`src/rtl/hq_fifo_pkg.sv`:
```
// Shared types and constants for the HQ message-channel reader: frame layout,
// output buffer entry, reader FSM states and the ring offset advance rule.
package hq_fifo_pkg;

    localparam logic [63:0] MSG_CONSTANT = 64'h4851_4D53_475F_4331;

    typedef struct packed {
        logic [63:0]  magic;
        logic [63:0]  counter;
        logic [63:0]  offset;
        logic [63:0]  rsvd;
        logic [255:0] payload;
    } hq_msg_t;

    typedef struct packed {
        logic [255:0] payload;
        logic         seq_err;
    } rd_entry_t;

    typedef enum logic {
        RUN  = 1'b0,
        HALT = 1'b1
    } reader_state_e;

    // Offset the writer uses after `off`; a zero capacity behaves as a one-slot ring.
    function automatic logic [63:0] next_offset(input logic [63:0] off,
                                                input logic [63:0] cap_raw);
        logic [63:0] cap;
        logic [63:0] inc;
        cap = (cap_raw == 64'd0) ? 64'd1 : cap_raw;
        inc = off + 64'd1;
        return (inc < cap) ? inc : 64'd0;
    endfunction

endpackage

```
`src/rtl/hq_fifo_reader_buf.sv`:
```
// Two-entry output FIFO holding {payload, seq_err}; head entry drives the
// consumer stream and the write side never depends on the read request.
module hq_fifo_reader_buf
    import hq_fifo_pkg::*;
(
    input  logic       clk,
    input  logic       rst,
    input  logic       wr_en_i,
    input  rd_entry_t  wr_data_i,
    input  logic       rd_en_i,
    output rd_entry_t  rd_data_o,
    output logic       rd_valid_o,
    output logic [1:0] count_o
);

    rd_entry_t  mem_q [2];
    logic       wr_ptr_q, wr_ptr_d;
    logic       rd_ptr_q, rd_ptr_d;
    logic [1:0] count_q, count_d;
    logic       do_wr, do_rd;

    assign do_wr = wr_en_i && (count_q != 2'd2);
    assign do_rd = rd_en_i && (count_q != 2'd0);

    always_comb begin
        wr_ptr_d = wr_ptr_q;
        rd_ptr_d = rd_ptr_q;
        count_d  = count_q;
        if (do_wr) begin
            wr_ptr_d = ~wr_ptr_q;
        end
        if (do_rd) begin
            rd_ptr_d = ~rd_ptr_q;
        end
        if (do_wr && !do_rd) begin
            count_d = count_q + 2'd1;
        end else if (!do_wr && do_rd) begin
            count_d = count_q - 2'd1;
        end
    end

    always_ff @(posedge clk) begin
        if (rst) begin
            mem_q[0] <= '0;
            mem_q[1] <= '0;
            wr_ptr_q <= 1'b0;
            rd_ptr_q <= 1'b0;
            count_q  <= 2'd0;
        end else begin
            if (do_wr) begin
                mem_q[wr_ptr_q] <= wr_data_i;
            end
            wr_ptr_q <= wr_ptr_d;
            rd_ptr_q <= rd_ptr_d;
            count_q  <= count_d;
        end
    end

    // Stale entries are masked so an empty buffer always presents zeros.
    assign rd_valid_o = (count_q != 2'd0);
    assign rd_data_o  = rd_valid_o ? mem_q[rd_ptr_q] : '0;
    assign count_o    = count_q;

endmodule

```
`src/rtl/hq_fifo_reader.sv`:
```
// HQ RX-channel consumer: pops framed messages, checks MSG_CONSTANT (and, with
// HQ_FIFO_READER_CHECK_EN defined, the counter/offset sequence) and streams payloads.
module hq_fifo_reader
    import hq_fifo_pkg::*;
#(
    parameter int CNT_W       = 32,
    parameter bit HALT_ON_ERR = 1'b0
)
(
    input  logic             clk,
    input  logic             rst,
    input  logic [511:0]     rx_data_i,
    input  logic             rx_empty_i,
    output logic             rx_pop_o,
    input  logic [63:0]      rd_capacity_i,
    output logic [255:0]     rd_msg_o,
    output logic             rd_seq_err_o,
    output logic             rd_valid_o,
    input  logic             rd_ready_i,
    output logic [CNT_W-1:0] err_magic_o,
    output logic [CNT_W-1:0] err_seq_o,
    output logic [CNT_W-1:0] err_off_o,
    output logic             halted_o
);

    hq_msg_t          msg;
    reader_state_e    state_q, state_d;
    logic [CNT_W-1:0] err_magic_q, err_magic_d;
    logic [1:0]       buf_count;
    logic             magic_ok, seq_bad, off_bad, frame_err;
    rd_entry_t        wr_entry, rd_entry;

    assign msg      = hq_msg_t'(rx_data_i);
    assign magic_ok = (msg.magic == MSG_CONSTANT);

    // Reset also gates the pop so the channel head survives a mid-stream reset.
    assign rx_pop_o  = !rst && !rx_empty_i && (state_q == RUN) && (buf_count < 2'd2);
    assign frame_err = rx_pop_o && (!magic_ok || seq_bad || off_bad);

`ifdef HQ_FIFO_READER_CHECK_EN
    logic [63:0]      exp_cnt_q, exp_cnt_d;
    logic [63:0]      exp_off_q, exp_off_d;
    logic [CNT_W-1:0] err_seq_q, err_seq_d;
    logic [CNT_W-1:0] err_off_q, err_off_d;
    logic             unused_rsvd;

    assign unused_rsvd = ^msg.rsvd;
    assign seq_bad     = magic_ok && (msg.counter != exp_cnt_q);
    assign off_bad     = magic_ok && (msg.offset != exp_off_q);

    // Expectations resync to whatever a well-framed message carried.
    always_comb begin
        exp_cnt_d = exp_cnt_q;
        exp_off_d = exp_off_q;
        err_seq_d = err_seq_q;
        err_off_d = err_off_q;
        if (rx_pop_o && magic_ok) begin
            exp_cnt_d = msg.counter + 64'd1;
            exp_off_d = next_offset(msg.offset, rd_capacity_i);
        end
        if (rx_pop_o && seq_bad && (err_seq_q != '1)) begin
            err_seq_d = err_seq_q + CNT_W'(1);
        end
        if (rx_pop_o && off_bad && (err_off_q != '1)) begin
            err_off_d = err_off_q + CNT_W'(1);
        end
    end

    always_ff @(posedge clk) begin
        if (rst) begin
            exp_cnt_q <= 64'd1;
            exp_off_q <= 64'd0;
            err_seq_q <= '0;
            err_off_q <= '0;
        end else begin
            exp_cnt_q <= exp_cnt_d;
            exp_off_q <= exp_off_d;
            err_seq_q <= err_seq_d;
            err_off_q <= err_off_d;
        end
    end

    assign err_seq_o = err_seq_q;
    assign err_off_o = err_off_q;
`else
    logic unused_fields;

    assign unused_fields = ^{msg.counter, msg.offset, msg.rsvd, rd_capacity_i};
    assign seq_bad       = 1'b0;
    assign off_bad       = 1'b0;
    assign err_seq_o     = '0;
    assign err_off_o     = '0;
`endif

    always_comb begin
        state_d     = state_q;
        err_magic_d = err_magic_q;
        if (rx_pop_o && !magic_ok && (err_magic_q != '1)) begin
            err_magic_d = err_magic_q + CNT_W'(1);
        end
        case (state_q)
            RUN:     if (HALT_ON_ERR && frame_err) state_d = HALT;
            HALT:    state_d = HALT;
            default: state_d = RUN;
        endcase
    end

    always_ff @(posedge clk) begin
        if (rst) begin
            state_q     <= RUN;
            err_magic_q <= '0;
        end else begin
            state_q     <= state_d;
            err_magic_q <= err_magic_d;
        end
    end

    assign wr_entry.payload = msg.payload;
    assign wr_entry.seq_err = seq_bad || off_bad;

    hq_fifo_reader_buf u_buf (
        .clk        (clk),
        .rst        (rst),
        .wr_en_i    (rx_pop_o && magic_ok),
        .wr_data_i  (wr_entry),
        .rd_en_i    (rd_valid_o && rd_ready_i),
        .rd_data_o  (rd_entry),
        .rd_valid_o (rd_valid_o),
        .count_o    (buf_count)
    );

    assign rd_msg_o     = rd_entry.payload;
    assign rd_seq_err_o = rd_entry.seq_err;
    assign err_magic_o  = err_magic_q;
    assign halted_o     = (state_q == HALT);

endmodule
```
`config.mk`:
```
export PLATFORM = asap7
export DESIGN_NAME = hq_fifo_reader
export DESIGN_NICKNAME = d
export VERILOG_FILES = /design/src/rtl/hq_fifo_pkg.sv /design/src/rtl/hq_fifo_reader_buf.sv /design/src/rtl/hq_fifo_reader.sv
export SDC_FILE = /design/constraint.sdc
export NUM_CORES = 1
export LEC_CHECK = 0
export BUFFER_PORTS_ARGS = -buffer_cell BUFx2_ASAP7_75t_R
export CAP_MARGIN = 20
export CORE_AREA = 0.8 0.8 31.4 31.6
export CORNER = TC
export CTS_BUF_LIST = BUFx8_ASAP7_75t_R
export DETAILED_ROUTE_END_ITERATION = 10
export DIE_AREA = 0 0 32.2 32.4
export HOLD_SLACK_MARGIN = 8.0
export PLACE_DENSITY = 0.68
export SKIP_CTS_REPAIR_TIMING = 1
export SLEW_MARGIN = 25
export SYNTH_ARGS = -nofsm -noshare
export SYNTH_HDL_FRONTEND = slang
export SYNTH_SLANG_ARGS = --single-unit
```
`constraint.sdc`:
```
# times in ps, capacitances in fF
create_clock -name clk -period 970 [get_ports clk]
set_input_delay 97 -clock clk [delete_from_list [all_inputs] [get_ports clk]]
set_output_delay 97 -clock clk [all_outputs]
set_load 1 [all_outputs]
```
==> results of run 1 <==
[power groups by stage]
stage	sequential (mW)	combinational (mW)	clock, mW
floorplan	0.695	0.0268	0
global placement	0.695	0.0520	0
detailed placement	0.695	0.0520	0
CTS	0.674	0.0522	0.558
global route	0.672	0.0554	0.584
finish	0.674	0.0526	0.551
[worst register-to-register path, delay by kind of cell (launching register included)]
family,cells,stage delay [ps]
simple gates,2,164
buf+inv,2,97
flops,1,61
compound gates,2,125
[stage by stage]
stage          instances  utilization, %  worst slack (ps)  cell area (µm²)
6_report            3735            46.8               387              440
2_1_floorplan       3001               -               562              390
4_1_cts             3725            46.3               400              436
3_5_place_dp        3602            44.6               379              419
3_3_place_gp        3602            44.6               383              419
5_1_grt             3735            46.8               361              440
[worst max path at each step]
stage               slack, ps      startpoint                  end
floorplan                 562  rx_data_i[498]  u_buf.mem_q[0][216]
global placement          383  rx_data_i[495]   u_buf.mem_q[0][10]
detailed placement        379  rx_data_i[498]   u_buf.mem_q[0][30]
CTS                       400       flip-flop        rd_msg_o[175]
global route              361       flip-flop        rd_msg_o[175]
finish                    387       flip-flop        rd_msg_o[173]
[cells in the final DEF, fill, tap and decap left out]
master and instances:
BUFx2_ASAP7_75t_R 612, DFFHQNx1_ASAP7_75t_R 548, OAI21x1_ASAP7_75t_R 516, OA21x2_ASAP7_75t_R 516
INVx1_ASAP7_75t_R 334, NAND2x1_ASAP7_75t_R 273, OA211x2_ASAP7_75t_R 268, BUFx8_ASAP7_75t_R 87
TIELOx1_ASAP7_75t_R 66, AO21x1_ASAP7_75t_R 26, OR4x1_ASAP7_75t_R 24, BUFx3_ASAP7_75t_R 23
AND3x1_ASAP7_75t_R 21, OR3x1_ASAP7_75t_R 19, AND4x1_ASAP7_75t_R 17, NOR2x1_ASAP7_75t_R 14
BUFx6f_ASAP7_75t_R 12, AOI21x1_ASAP7_75t_R 11, BUFx24_ASAP7_75t_R 10, AND5x1_ASAP7_75t_R 9
OR5x1_ASAP7_75t_R 8, AND2x2_ASAP7_75t_R 7, OR2x2_ASAP7_75t_R 6, INVx3_ASAP7_75t_R 4
OR5x2_ASAP7_75t_R 2, NOR3x1_ASAP7_75t_R 2, AOI211x1_ASAP7_75t_R 2, XNOR2x2_ASAP7_75t_R 2
INVx2_ASAP7_75t_R 2, BUFx10_ASAP7_75t_R 2, NAND3x1_ASAP7_75t_R 1, OA31x2_ASAP7_75t_R 1
AO31x2_ASAP7_75t_R 1, AO22x1_ASAP7_75t_R 1, DFFHQNx3_ASAP7_75t_R 1, INVx4_ASAP7_75t_R 1
[state kept, by name, summed over array words and instances (netlist names), named ones only]
register / cells
u_buf.mem_q: 512
err_magic_o: 32
u_buf.count_o: 2
u_buf.rd_ptr_q: 1
u_buf.wr_ptr_q: 1
[cell type report]
type,instances,area (µm²)
Clock buffer,86,15.0
Clock inverter,37,1.81
Fill cell,4956,500
Inverter,304,13.3
Multi-Input combinational cell,1747,186
Sequential cell,549,160
Tap cell,286,8.34
Tie cell,66,2.89
Timing Repair Buffer,660,53.3
[cells by family (layout without fill, tap and decap cells)]
kind of cell           count (synthesis)  in the layout
AO/OA/AOI/OAI                       1342           1342
XOR/XNOR                               2              2
buffers and inverters                639           1087
flip-flops                           549            549
other                                  1             66
AND/OR/NAND/NOR                      403            403
[per-layer routing]
metal	up-vias	part of all wire [%]
M1	10872	-
M2	14721	36
M3	1528	43
M4	467	15
M5	4	5.5
M6	0	0.011
M7	-	0
==> results.env, run 1 <==
STATUS='complete, no violations'
POST_SYNTH_AND_OR_NAND_NOR_AREA_FRACTION_PCT=9.45
SWITCHINGPOWER_mW=0.277
CP-START-KIND='flip-flop'
WORST-R2R-CELL-COUNT=6
SYNTH_COMMON_CELLS='DFFHQNx1_ASAP7_75t_R (549), OA21x2_ASAP7_75t_R (516), OAI21x1_ASAP7_75t_R (516)'
CLK_ROOT_BUFFER_CELL='BUFx8_ASAP7_75t_R'
GLOBALROUTEM3UTIL_PCT=18.1
UNREPAIRED_SETUP_ENDPOINTS_AFTER_GLOBAL_ROUTING='false'
CRIT_PATH_MAX_INCR_DELAY_PS=139
CLOCK_SINK_COUNT=549
SHARE_OF_SYNTHESIZED_AREA_OCCUPIED_BY_FLIP_FLOPS_AND_LATCHES_PCT=41.3
CLOCK_POWER_SHARE_PCT=43.1
TIMING.CRITICAL_PATH.ARRIVAL_PS=486
IO_BUFFER_COUNT=613
CRITPATHMOSTFREQUENTCELL='BUFx24_ASAP7_75t_R'
CRITPATHSLOWESTCELL='DFFHQNx3_ASAP7_75t_R'
DRT-M2-WL_UM=3290
POWER.DENSITY_nW_PER_UM2=2900
AREA_DELTA_SYNTH_FINAL_PCT=13.7
MAPPEDNETLISTAREA_UM2=387
MIN_PERIOD_PS=583
NET_SWITCHING_FRACTION_OF_THE_POWER_PCT=21.7
TRITONCTS_BUFFERS=70
DRT_DRC_VIOLATIONS_LEFT=0
WORSTPATHCELLLIST='BUFx6f -> BUFx24 -> BUFx24 -> OA211x2 -> BUFx2'
SYNTH_TOP_CELL_BY_AREA='DFFHQNx1_ASAP7_75t_R'
STATIC-LEAKAGE-POWER_nW=491
FINAL.HOLD.WORST_SLACK_PS=28.4
BOUNDARYPINS=936
FP-ROW-COUNT=114
CLOCK_TRANSITION_TIME_AT_THE_FLIP_FLOP_CLOCK_PINS_OF_THE_WORST_SETUP_AND_HOLD_PATHS_PS=16
CLOCK_TREE.HTREE_LEVEL_COUNT=3
R2R-START='u_buf.count_o[1]'
INITIAL_UTILIZATION_PCT=41.2
CPLARGESTDELAYFAMILY='buffers and inverters'
YOSYS_WARNINGS=1
YOSYS.CELL_TYPES.COUNT=28
CTS_TREE='built'
MIN_PATH_TYPE='in -> reg'
SYNTH-ADDER-AREA-SHARE_PCT=0
YOSYSMOSTFREQUENTCELL='DFFHQNx1_ASAP7_75t_R'
FINAL_NETS=3978
CRIT-REG2REG-CAPTURE='u_buf.mem_q[1][165]'
SYNTH_TOP_FLOP_CELL='DFFHQNx1_ASAP7_75t_R'
ANT_NETS=0
GRT_MAX_DEGREE=150
CAP_VIOLATIONS=0
CTSLONGESTPATHBUFFERS=3
PEAK_SUPPLY_DROP_mV=1.14
NUMBER_OF_INSERTED_DIODES=0
GRT_UTIL_ALL_LAYERS_PCT=10.2
DIE_AREA_UM2=1040
DR.FIRST_ITER.DRC_COUNT=588
POSTSYNTH.ASYNCRESETSHARE_PCT=0
FMAX_GHz=1.72
FIRST_GLOBAL_VIAS=24632
YOSYS_REGISTER_BITS=549
SYNTH_AREA_LEADERS='DFFHQNx1_ASAP7_75t_R (41%), OAI21x1_ASAP7_75t_R (16%), OA21x2_ASAP7_75t_R (14%)'
DETAILEDPLACEMENTHPWL_UM=6420
WORSTSETUPPATHTYPE='reg -> out'
TOTALWIRELENGTH_UM=9040
SYNTH_COMPOUND_AREA_SHARE_PCT=38.4
GRT_FIRST_PASS_WIRELENGTH_UM=13400
POST_SYNTH_INST_COUNT=2936
POST_SYNTH.CELL_AREA_AVG_UM2=0.132
MAX_SLEW.WORST_PIN.SLEW_PS=249
DRIVE_GT1_SHARE_PCT=45.1
POST-ROUTE-PERIOD-UTIL_PCT=60.1
CLOCK-SKEW-FINAL_PS=6.99
M2_USAGE_PCT=22.0
CP-END-KIND='output pin'
CRITPATHMAXFANOUT=58
FINALHOLDVIOLATIONS=0
WL_M4_UM=1370
CRITICAL_PATH_CELL_COUNT=5
VIAS=27592
SYNTH.TOP_CELL.AREA_SHARE_PCT=41.3
WHS_PATH_DEPTH=2
POST_DRT_VIA_CELL_RATIO=7.39
FINAL_MAX_SLEW_VIOL_COUNT=0
DIE-WIDTH_UM=32.2
SYNTH_COMB_AREA_LEADER='compound AO/OA/AOI/OAI gates'
SLEW-LIMIT-HEADROOM_PCT=22.3
WORSTHOLDSTART='rx_data_i[215]'
GRT_REMAINING_OVERFLOW=0
WORST_EP_REQUIRED_TIME_PS=873
FINAL_GP_CONGESTION=0.656
SETUP_TNS_PS=0
R2R_SLACK_PS=507
CP.BUFFERS_INVERTERS=4
COMB_POWER_SHARE_PCT=4.1
CHIPHEIGHT_UM=32.4
CLK_LATENCY_PS=92
DR_WL_M3_UM=3880
TIMING.FINAL.SETUP_VIOLATIONS=0
POWER.INTERNAL_mW=1.00
FIRST_PASS_ITERS=4
CORE-AREA_UM2=941
SEQPWRFRAC_PCT=52.8
POST-LAYOUT-TOTAL-POWER_mW=1.28
SYNTH_XOR_AREA_SHARE_PCT=0.0828
TOP_USAGE_LAYER='M2'
DETAIL_ROUTE.WL_PER_CELL_UM=2.42
HOLD-PATH-ENDPOINT='u_buf.mem_q[0][215]'
GLOBALROUTEM4UTIL_PCT=6.78
Note: power is estimated with default switching activity, not from simulation.
==> inputs of run 2 (changes only) <==
--- a/config.mk
+++ b/config.mk
@@ -7,13 +7,13 @@
 export LEC_CHECK = 0
 export BUFFER_PORTS_ARGS = -buffer_cell BUFx2_ASAP7_75t_R
 export CAP_MARGIN = 20
-export CORE_AREA = 0.8 0.8 31.4 31.6
+export CORE_AREA = 0.8 0.8 31.7 31.9
 export CORNER = TC
 export CTS_BUF_LIST = BUFx8_ASAP7_75t_R
 export DETAILED_ROUTE_END_ITERATION = 10
-export DIE_AREA = 0 0 32.2 32.4
+export DIE_AREA = 0 0 32.5 32.7
 export HOLD_SLACK_MARGIN = 8.0
-export PLACE_DENSITY = 0.68
+export PLACE_DENSITY = 0.69
 export SKIP_CTS_REPAIR_TIMING = 1
 export SLEW_MARGIN = 25
 export SYNTH_ARGS = -nofsm -noshare
==> constraint.sdc (replaced) <==
# times in ps, capacitances in fF
create_clock -name clk -period 535 [get_ports clk]
set_input_delay 53.5 -clock clk [delete_from_list [all_inputs] [get_ports clk]]
set_output_delay 53.5 -clock clk [all_outputs]
set_load 1 [all_outputs]
==> results.env, run 2 (synthesis results as in run 1) <==
DR.FIRST_ITER.DRC_COUNT=612  # was 588
POWER.DENSITY_nW_PER_UM2=4940  # was 2900 nW/µm²
TIMING.FINAL.SETUP_VIOLATIONS=0  # unchanged
WORSTSETUPPATHTYPE='reg -> out'  # unchanged
DR_WL_M3_UM=4100  # was 3880 µm
DETAIL_ROUTE.WL_PER_CELL_UM=2.20  # was 2.42 µm
CRIT_PATH_MAX_INCR_DELAY_PS=126  # was 139 ps
STATUS='complete, no violations'  # unchanged
FINAL_NETS=4510  # was 3978
NET_SWITCHING_FRACTION_OF_THE_POWER_PCT=22.4  # was 21.7%
DRIVE_GT1_SHARE_PCT=52.4  # was 45.1%
NUMBER_OF_INSERTED_DIODES=0  # unchanged
SLEW-LIMIT-HEADROOM_PCT=28.3  # was 22.3%
TOTALWIRELENGTH_UM=9370  # was 9040 µm
MAX_REG_FLOPS=512  # unchanged
IO_BUFFER_COUNT=613  # unchanged
COMMONEST_CELLS_AFTER_ROUTING_FILL_AND_TAPS_ASIDE='BUFx2_ASAP7_75t_R (1127), DFFHQNx1_ASAP7_75t_R (548), OAI21x1_ASAP7_75t_R (516), OA21x2_ASAP7_75t_R (516), INVx1_ASAP7_75t_R (336)'  # was BUFx2_ASAP7_75t_R (612), DFFHQNx1_ASAP7_75t_R (548), OAI21x1_ASAP7_75t_R (516), OA21x2_ASAP7_75t_R (516), INVx1_ASAP7_75t_R (334)
CTS_TREE='built'  # unchanged
TIMING.CRITICAL_PATH.ARRIVAL_PS=390  # was 486 ps
DRT-M2-WL_UM=3570  # was 3290 µm
PEAK_SUPPLY_DROP_mV=1.78  # was 1.14 mV
SEQUENTIAL_CELL_AREA_UM2=160  # unchanged
LAYOUT_UTILIZATION_PCT=49.8  # was 46.8%
FINALHOLDVIOLATIONS=0  # unchanged
AREA_DELTA_SYNTH_FINAL_PCT=23.2  # was 13.7%
MIN_PERIOD_PS=444
CLOCK_TRANSITION_TIME_AT_THE_FLIP_FLOP_CLOCK_PINS_OF_THE_WORST_SETUP_AND_HOLD_PATHS_PS=15  # was 16 ps
CLOCK_POWER_SHARE_PCT=41.3  # was 43.1%
COMB_POWER_SHARE_PCT=6.9  # was 4.1%
GRT_FIRST_PASS_WIRELENGTH_UM=13600  # was 13400 µm
VIAS=30237  # was 27592
SETUP_TNS_PS=0  # unchanged
FMAX_GHz=2.25
DIE_AREA_UM2=1060  # was 1040 µm²
DPL-INSTANCE-AREA_UM2=422  # was 419 µm²
CP-START-KIND='flip-flop'  # unchanged
CRITPATHMAXFANOUT=61  # was 58
FINAL_GP_CONGESTION=0.620  # was 0.656
FIRST_PASS_ITERS=4  # unchanged
BOUNDARYPINS=936  # unchanged
CAP_VIOLATIONS=0  # unchanged
MAX_SLEW.WORST_PIN.SLEW_PS=229  # was 249 ps
CLOCK_SINK_COUNT=549  # unchanged
AREA_OF_THE_MULTI_INPUT_GATES_UM2=186  # unchanged
GRT_REMAINING_OVERFLOW=0  # unchanged
FIRST_GLOBAL_VIAS=24744  # was 24632
FINAL_MAX_SLEW_VIOL_COUNT=0  # unchanged
SWITCHINGPOWER_mW=0.529  # was 0.277 mW
CTSLONGESTPATHBUFFERS=3  # unchanged
INITIAL_UTILIZATION_PCT=40.4  # was 41.2%
POST_DRT_VIA_CELL_RATIO=7.09  # was 7.39
CORE-AREA_UM2=959  # was 941 µm²
WL_M4_UM=1290  # was 1370 µm
SEQPWRFRAC_PCT=51.8  # was 52.8%
STATIC-LEAKAGE-POWER_nW=522  # was 491 nW
CLOCK-SKEW-FINAL_PS=7.02  # was 6.99 ps
GRT_MAX_DEGREE=91  # was 150
CP-END-KIND='output pin'  # unchanged
FINAL_DESIGN_INSTANCE_AREA_WITHOUT_FILL_UM2=477  # was 440 µm²
CLOCK_TREE.HTREE_LEVEL_COUNT=3  # unchanged
DIE-WIDTH_UM=32.5  # was 32.2 µm
TRITONCTS_BUFFERS=71  # was 70
DRT_DRC_VIOLATIONS_LEFT=0  # unchanged
POST-ROUTE-PERIOD-UTIL_PCT=82.9
REGMOSTFLOPS='u_buf.mem_q'  # unchanged
UNREPAIRED_SETUP_ENDPOINTS_AFTER_GLOBAL_ROUTING='false'  # unchanged
CLK_LATENCY_PS=92  # about the same
DETAILEDPLACEMENTHPWL_UM=6570  # was 6420 µm
ANT_NETS=0  # unchanged
POWER.INTERNAL_mW=1.83  # was 1.00 mW
CHIPHEIGHT_UM=32.7  # was 32.4 µm
FP-ROW-COUNT=115  # was 114
NFILLCELLS=4847  # was 4956
WORSTPATHCELLLIST='BUFx10 -> OA211x2 -> BUFx2'  # was BUFx6f -> BUFx24 -> BUFx24 -> OA211x2 -> BUFx2
WORST_EP_REQUIRED_TIME_PS=482  # was 873 ps
CLK_ROOT_BUFFER_CELL='BUFx8_ASAP7_75t_R'  # unchanged
MIN_PATH_TYPE='in -> reg'  # unchanged
CRITPATHSLOWESTCELL='DFFHQNx3_ASAP7_75t_R'  # unchanged
GRT_UTIL_ALL_LAYERS_PCT=9.98  # was 10.2%
LAYOUT.CELLS.MOST_COMMON='BUFx2_ASAP7_75t_R'  # unchanged
-- run 2: changes by cell type in the layout (fill, tap and decap cells not counted) --
cell,change
INVx3_ASAP7_75t_R,-1
BUFx2_ASAP7_75t_R,+515
BUFx3_ASAP7_75t_R,+7
BUFx6f_ASAP7_75t_R,+13
INVx1_ASAP7_75t_R,+2
INVx4_ASAP7_75t_R,+2
BUFx24_ASAP7_75t_R,-7
BUFx8_ASAP7_75t_R,-6
INVx5_ASAP7_75t_R,+2
BUFx10_ASAP7_75t_R,+3
-- run 2: final timing paths --
path	from	to	slack, ps	cells past startpoint
worst max-delay path	flip-flop	rd_msg_o[99]	91	3
worst min-delay path	rx_data_i[236]	u_buf.mem_q[0][236]	19	4
worst max register to register	u_buf.count_o[1]	u_buf.mem_q[1][184]	158	7
worst min register to register	err_magic_o[31]	err_magic_o[31]	56	1
-- run 2: power by group through the flow --
stage | registers (mW) | clock network, mW | logic, mW
2_1_floorplan | 1.26 | 0 | 0.0483
4_1_cts | 1.22 | 0.984 | 0.0943
3_3_place_gp | 1.26 | 0 | 0.0939
6_report | 1.22 | 0.974 | 0.164
5_1_grt | 1.22 | 1.03 | 0.171
3_5_place_dp | 1.26 | 0 | 0.0939
-- run 2: area by class of cell --
| class | count | share of cell area, % |
|---|---|---|
| multi-input combinational | 1747 | 38.9 |
| sequential | 549 | 33.5 |
| timing repair buffer | 1191 | 19.0 |
| clock buffer | 80 | 2.93 |
| inverter | 304 | 2.79 |
| tap | 288 | 1.76 |
| tie | 66 | 0.605 |
| clock inverter | 42 | 0.461 |
-- run 2: per-stage QoR --
step	hold WS (ps)	std cells	total power [mW]	worst slack, ps
4_1_cts	-24.9	3749	2.30	82.9
3_5_place_dp	56.3	3627	1.35	78.5
3_3_place_gp	56.3	3627	1.35	79.8
6_report	19.1	4267	2.36	91.3
2_1_floorplan	52.8	3001	1.31	171
5_1_grt	9.26	4267	2.42	71.7
-- run 2: worst max-delay path: cells and delay by family (launching register included) --
kind            cells  cell delay, ps
compound gates      1              55
buf+inv             2              85
flops               1             126
-- run 2: metal layers --
metal	share of wire [%]	GRT usage (%)	up-vias
M5	4.4	3.62	6
M6	0.021	0	0
M2	38	22.5	16018
M7	0	0	-
M4	14	6.42	482
M1	-	-	11934
M3	44	17.1	1797
==> inputs of run 3 (changes only) <==
--- a/config.mk
+++ b/config.mk
@@ -7,13 +7,13 @@
 export LEC_CHECK = 0
 export BUFFER_PORTS_ARGS = -buffer_cell BUFx2_ASAP7_75t_R
 export CAP_MARGIN = 20
-export CORE_AREA = 0.8 0.8 31.7 31.9
+export CORE_AREA = 0.8 0.8 31.4 31.6
 export CORNER = TC
 export CTS_BUF_LIST = BUFx8_ASAP7_75t_R
 export DETAILED_ROUTE_END_ITERATION = 10
-export DIE_AREA = 0 0 32.5 32.7
+export DIE_AREA = 0 0 32.2 32.4
 export HOLD_SLACK_MARGIN = 8.0
-export PLACE_DENSITY = 0.69
+export PLACE_DENSITY = 0.68
 export SKIP_CTS_REPAIR_TIMING = 1
 export SLEW_MARGIN = 25
 export SYNTH_ARGS = -nofsm -noshare
==> constraint.sdc (replaced) <==
# times in ps, capacitances in fF
create_clock -name clk -period 410 [get_ports clk]
set_input_delay 41 -clock clk [delete_from_list [all_inputs] [get_ports clk]]
set_output_delay 41 -clock clk [all_outputs]
set_load 1 [all_outputs]
==> results.env, run 3 (synthesis results as in run 1) <==
CAP_VIOLATIONS=0  # unchanged
DIE-WIDTH_UM=32.2  # was 32.5 µm
MAX_REG_FLOPS=512  # unchanged
GRT_MAX_DEGREE=100  # was 91
TOTALWIRELENGTH_UM=9820  # was 9370 µm
DRIVE_GT1_SHARE_PCT=55.6  # was 52.4%
LAYOUT_UTILIZATION_PCT=53.0  # was 49.8%
CLK_ROOT_BUFFER_CELL='BUFx8_ASAP7_75t_R'  # unchanged
FIRST_GLOBAL_VIAS=25060  # was 24744
STATUS='finished with violations'  # was complete, no violations
GRT_REMAINING_OVERFLOW=0  # unchanged
WORST_EP_REQUIRED_TIME_PS=369  # was 482 ps
VIAS=31611  # was 30237
SLEW-LIMIT-HEADROOM_PCT=3.59  # was 28.3%
FINAL.HOLD.WORST_SLACK_PS=-25.4  # was 19.1 ps
SETUP_TNS_PS=0  # unchanged
DR.FIRST_ITER.DRC_COUNT=709  # was 612
POST_LAYOUT_NONFILLER_INSTANCES=4540  # was 4267
FINAL_GP_CONGESTION=0.629  # was 0.620
PLACE_INST=3657  # was 3627
FINAL_MAX_SLEW_VIOL_COUNT=0  # unchanged
DPL-INSTANCE-AREA_UM2=427  # was 422 µm²
GRT_FIRST_PASS_WIRELENGTH_UM=13700  # was 13600 µm
TIMING.CRITICAL_PATH.ARRIVAL_PS=361  # was 390 ps
PEAK_SUPPLY_DROP_mV=2.20  # was 1.78 mV
FAILING_CHECKS='hold timing'
WORSTSETUPPATHTYPE='reg -> out'  # unchanged
DRT_DRC_VIOLATIONS_LEFT=0  # unchanged
CTS_TREE='built'  # unchanged
CRITPATHMAXFANOUT=52  # was 61
PRE_CTS_WS_PS=-4.57  # was 78.5 ps
TRITONCTS_BUFFERS=70  # was 71
INITIAL_UTILIZATION_PCT=41.2  # was 40.4%
UNREPAIRED_SETUP_ENDPOINTS_AFTER_GLOBAL_ROUTING='true'  # was false
IO_BUFFER_COUNT=613  # unchanged
DR_WL_M3_UM=4480  # was 4100 µm
CLOCK-SKEW-FINAL_PS=6.45  # was 7.02 ps
CP-START-KIND='flip-flop'  # unchanged
TIMING.FINAL.SETUP_VIOLATIONS=0  # unchanged
FINAL_NETS=4788  # was 4510
POST-ROUTE-WORST-SETUP-SLACK_PS=7.97  # was 91.3 ps
LAYOUT.CELLS.MOST_COMMON='BUFx2_ASAP7_75t_R'  # unchanged
REGMOSTFLOPS='u_buf.mem_q'  # unchanged
FINAL_DESIGN_INSTANCE_AREA_WITHOUT_FILL_UM2=499  # was 477 µm²
DIE_AREA_UM2=1040  # was 1060 µm²
POST_DRT_VIA_CELL_RATIO=6.96  # was 7.09
POWER.DENSITY_nW_PER_UM2=6130  # was 4940 nW/µm²
COMMONEST_CELLS_AFTER_ROUTING_FILL_AND_TAPS_ASIDE='BUFx2_ASAP7_75t_R (1370), DFFHQNx1_ASAP7_75t_R (548), OAI21x1_ASAP7_75t_R (516), OA21x2_ASAP7_75t_R (516), INVx1_ASAP7_75t_R (334)'  # was BUFx2_ASAP7_75t_R (1127), DFFHQNx1_ASAP7_75t_R (548), OAI21x1_ASAP7_75t_R (516), OA21x2_ASAP7_75t_R (516), INVx1_ASAP7_75t_R (336)
POST-ROUTE-PERIOD-UTIL_PCT=98.1
AREA_DELTA_SYNTH_FINAL_PCT=28.7  # was 23.2%
DRT-M2-WL_UM=3650  # was 3570 µm
WL_M4_UM=1270  # was 1290 µm
FMAX_GHz=2.49
NFILLCELLS=4699  # was 4847
POST-LAYOUT-TOTAL-POWER_mW=3.06  # was 2.36 mW
MAX_SLEW.WORST_PIN.SLEW_PS=308  # was 229 ps
NUMBER_OF_INSERTED_DIODES=0  # unchanged
STATIC-LEAKAGE-POWER_nW=562  # was 522 nW
BOUNDARYPINS=936  # unchanged
FP-ROW-COUNT=114  # was 115
CLK_LATENCY_PS=92  # about the same
DETAILEDPLACEMENTHPWL_UM=6850  # was 6570 µm
MIN_PERIOD_PS=402
ANT_NETS=0  # unchanged
CLOCK_TRANSITION_TIME_AT_THE_FLIP_FLOP_CLOCK_PINS_OF_THE_WORST_SETUP_AND_HOLD_PATHS_PS=15  # about the same
DETAIL_ROUTE.WL_PER_CELL_UM=2.16  # was 2.20 µm
GRT_UTIL_ALL_LAYERS_PCT=10.4  # was 9.98%
CLOCK_SINK_COUNT=549  # unchanged
CORE-AREA_UM2=941  # was 959 µm²
CTSLONGESTPATHBUFFERS=3  # unchanged
FINALHOLDVIOLATIONS=123  # was 0
CP-END-KIND='output pin'  # unchanged
FIRST_PASS_ITERS=4  # unchanged
CHIPHEIGHT_UM=32.4  # was 32.7 µm
CLOCK_TREE.HTREE_LEVEL_COUNT=3  # unchanged
MIN_PATH_TYPE='in -> reg'  # unchanged
## run 3: changes by cell type in the layout (fill, tap and decap cells not counted), moves of 2 or more
cell / before / now
BUFx3_ASAP7_75t_R: 30 / 43
NAND2x2_ASAP7_75t_R: 0 / 2
INVx3_ASAP7_75t_R: 3 / 7
INVx1_ASAP7_75t_R: 336 / 334
BUFx2_ASAP7_75t_R: 1127 / 1370
BUFx4f_ASAP7_75t_R: 0 / 2
BUFx6f_ASAP7_75t_R: 25 / 47
INVx5_ASAP7_75t_R: 2 / 0
INVx4_ASAP7_75t_R: 3 / 0
NAND2x1_ASAP7_75t_R: 273 / 271
## run 3: report_power, final
group / switching (mW) / leakage, nW / internal, mW / total (mW)
registers: 0.000288 / 120 / 1.59 / 1.59
logic: 0.104 / 422 / 0.117 / 0.222
clock network: 0.579 / 20.1 / 0.662 / 1.24
total: 0.683 / 562 / 2.37 / 3.06
## run 3: metal layers
layer,up-vias,global-route usage (%),share of wire [%]
M7,-,0,0
M6,0,0,0
M5,6,3.54,4.2
M4,462,5.77,13
M3,1861,18.4,46
M2,16795,23.7,37
M1,12487,-,-
## run 3: critical path, stage by stage, from the launching register on
cell	delay (ps)
DFFHQNx3_ASAP7_75t_R	86
BUFx4f_ASAP7_75t_R	35
BUFx10_ASAP7_75t_R	32
OA211x2_ASAP7_75t_R	55
BUFx2_ASAP7_75t_R	24
## run 3: worst paths after layout
| check | cells past startpoint | slack, ps | to | start |
|---|---|---|---|---|
| setup / recovery | 4 | 8 | rd_msg_o[128] | flip-flop |
| hold / removal | 2 | -25 | u_buf.mem_q[0][18] | rx_data_i[18] |
| setup reg to reg | 8 | 44 | u_buf.mem_q[1][148] | u_buf.count_o[1] |
| hold reg to reg | 1 | 58 | err_magic_o[31] | err_magic_o[31] |
## run 3: final cells by class
| cell class | count | area [µm²] | share of cell area [%] |
|---|---|---|---|
| multi-input combinational | 1747 | 186 | 37.2 |
| tie | 66 | 2.89 | 0.579 |
| timing repair buffer | 1470 | 113 | 22.6 |
| inverter | 304 | 13.3 | 2.67 |
| tap | 286 | 8.34 | 1.67 |
| clock buffer | 78 | 13.6 | 2.74 |
| sequential | 549 | 160 | 32.1 |
| clock inverter | 40 | 2.00 | 0.401 |
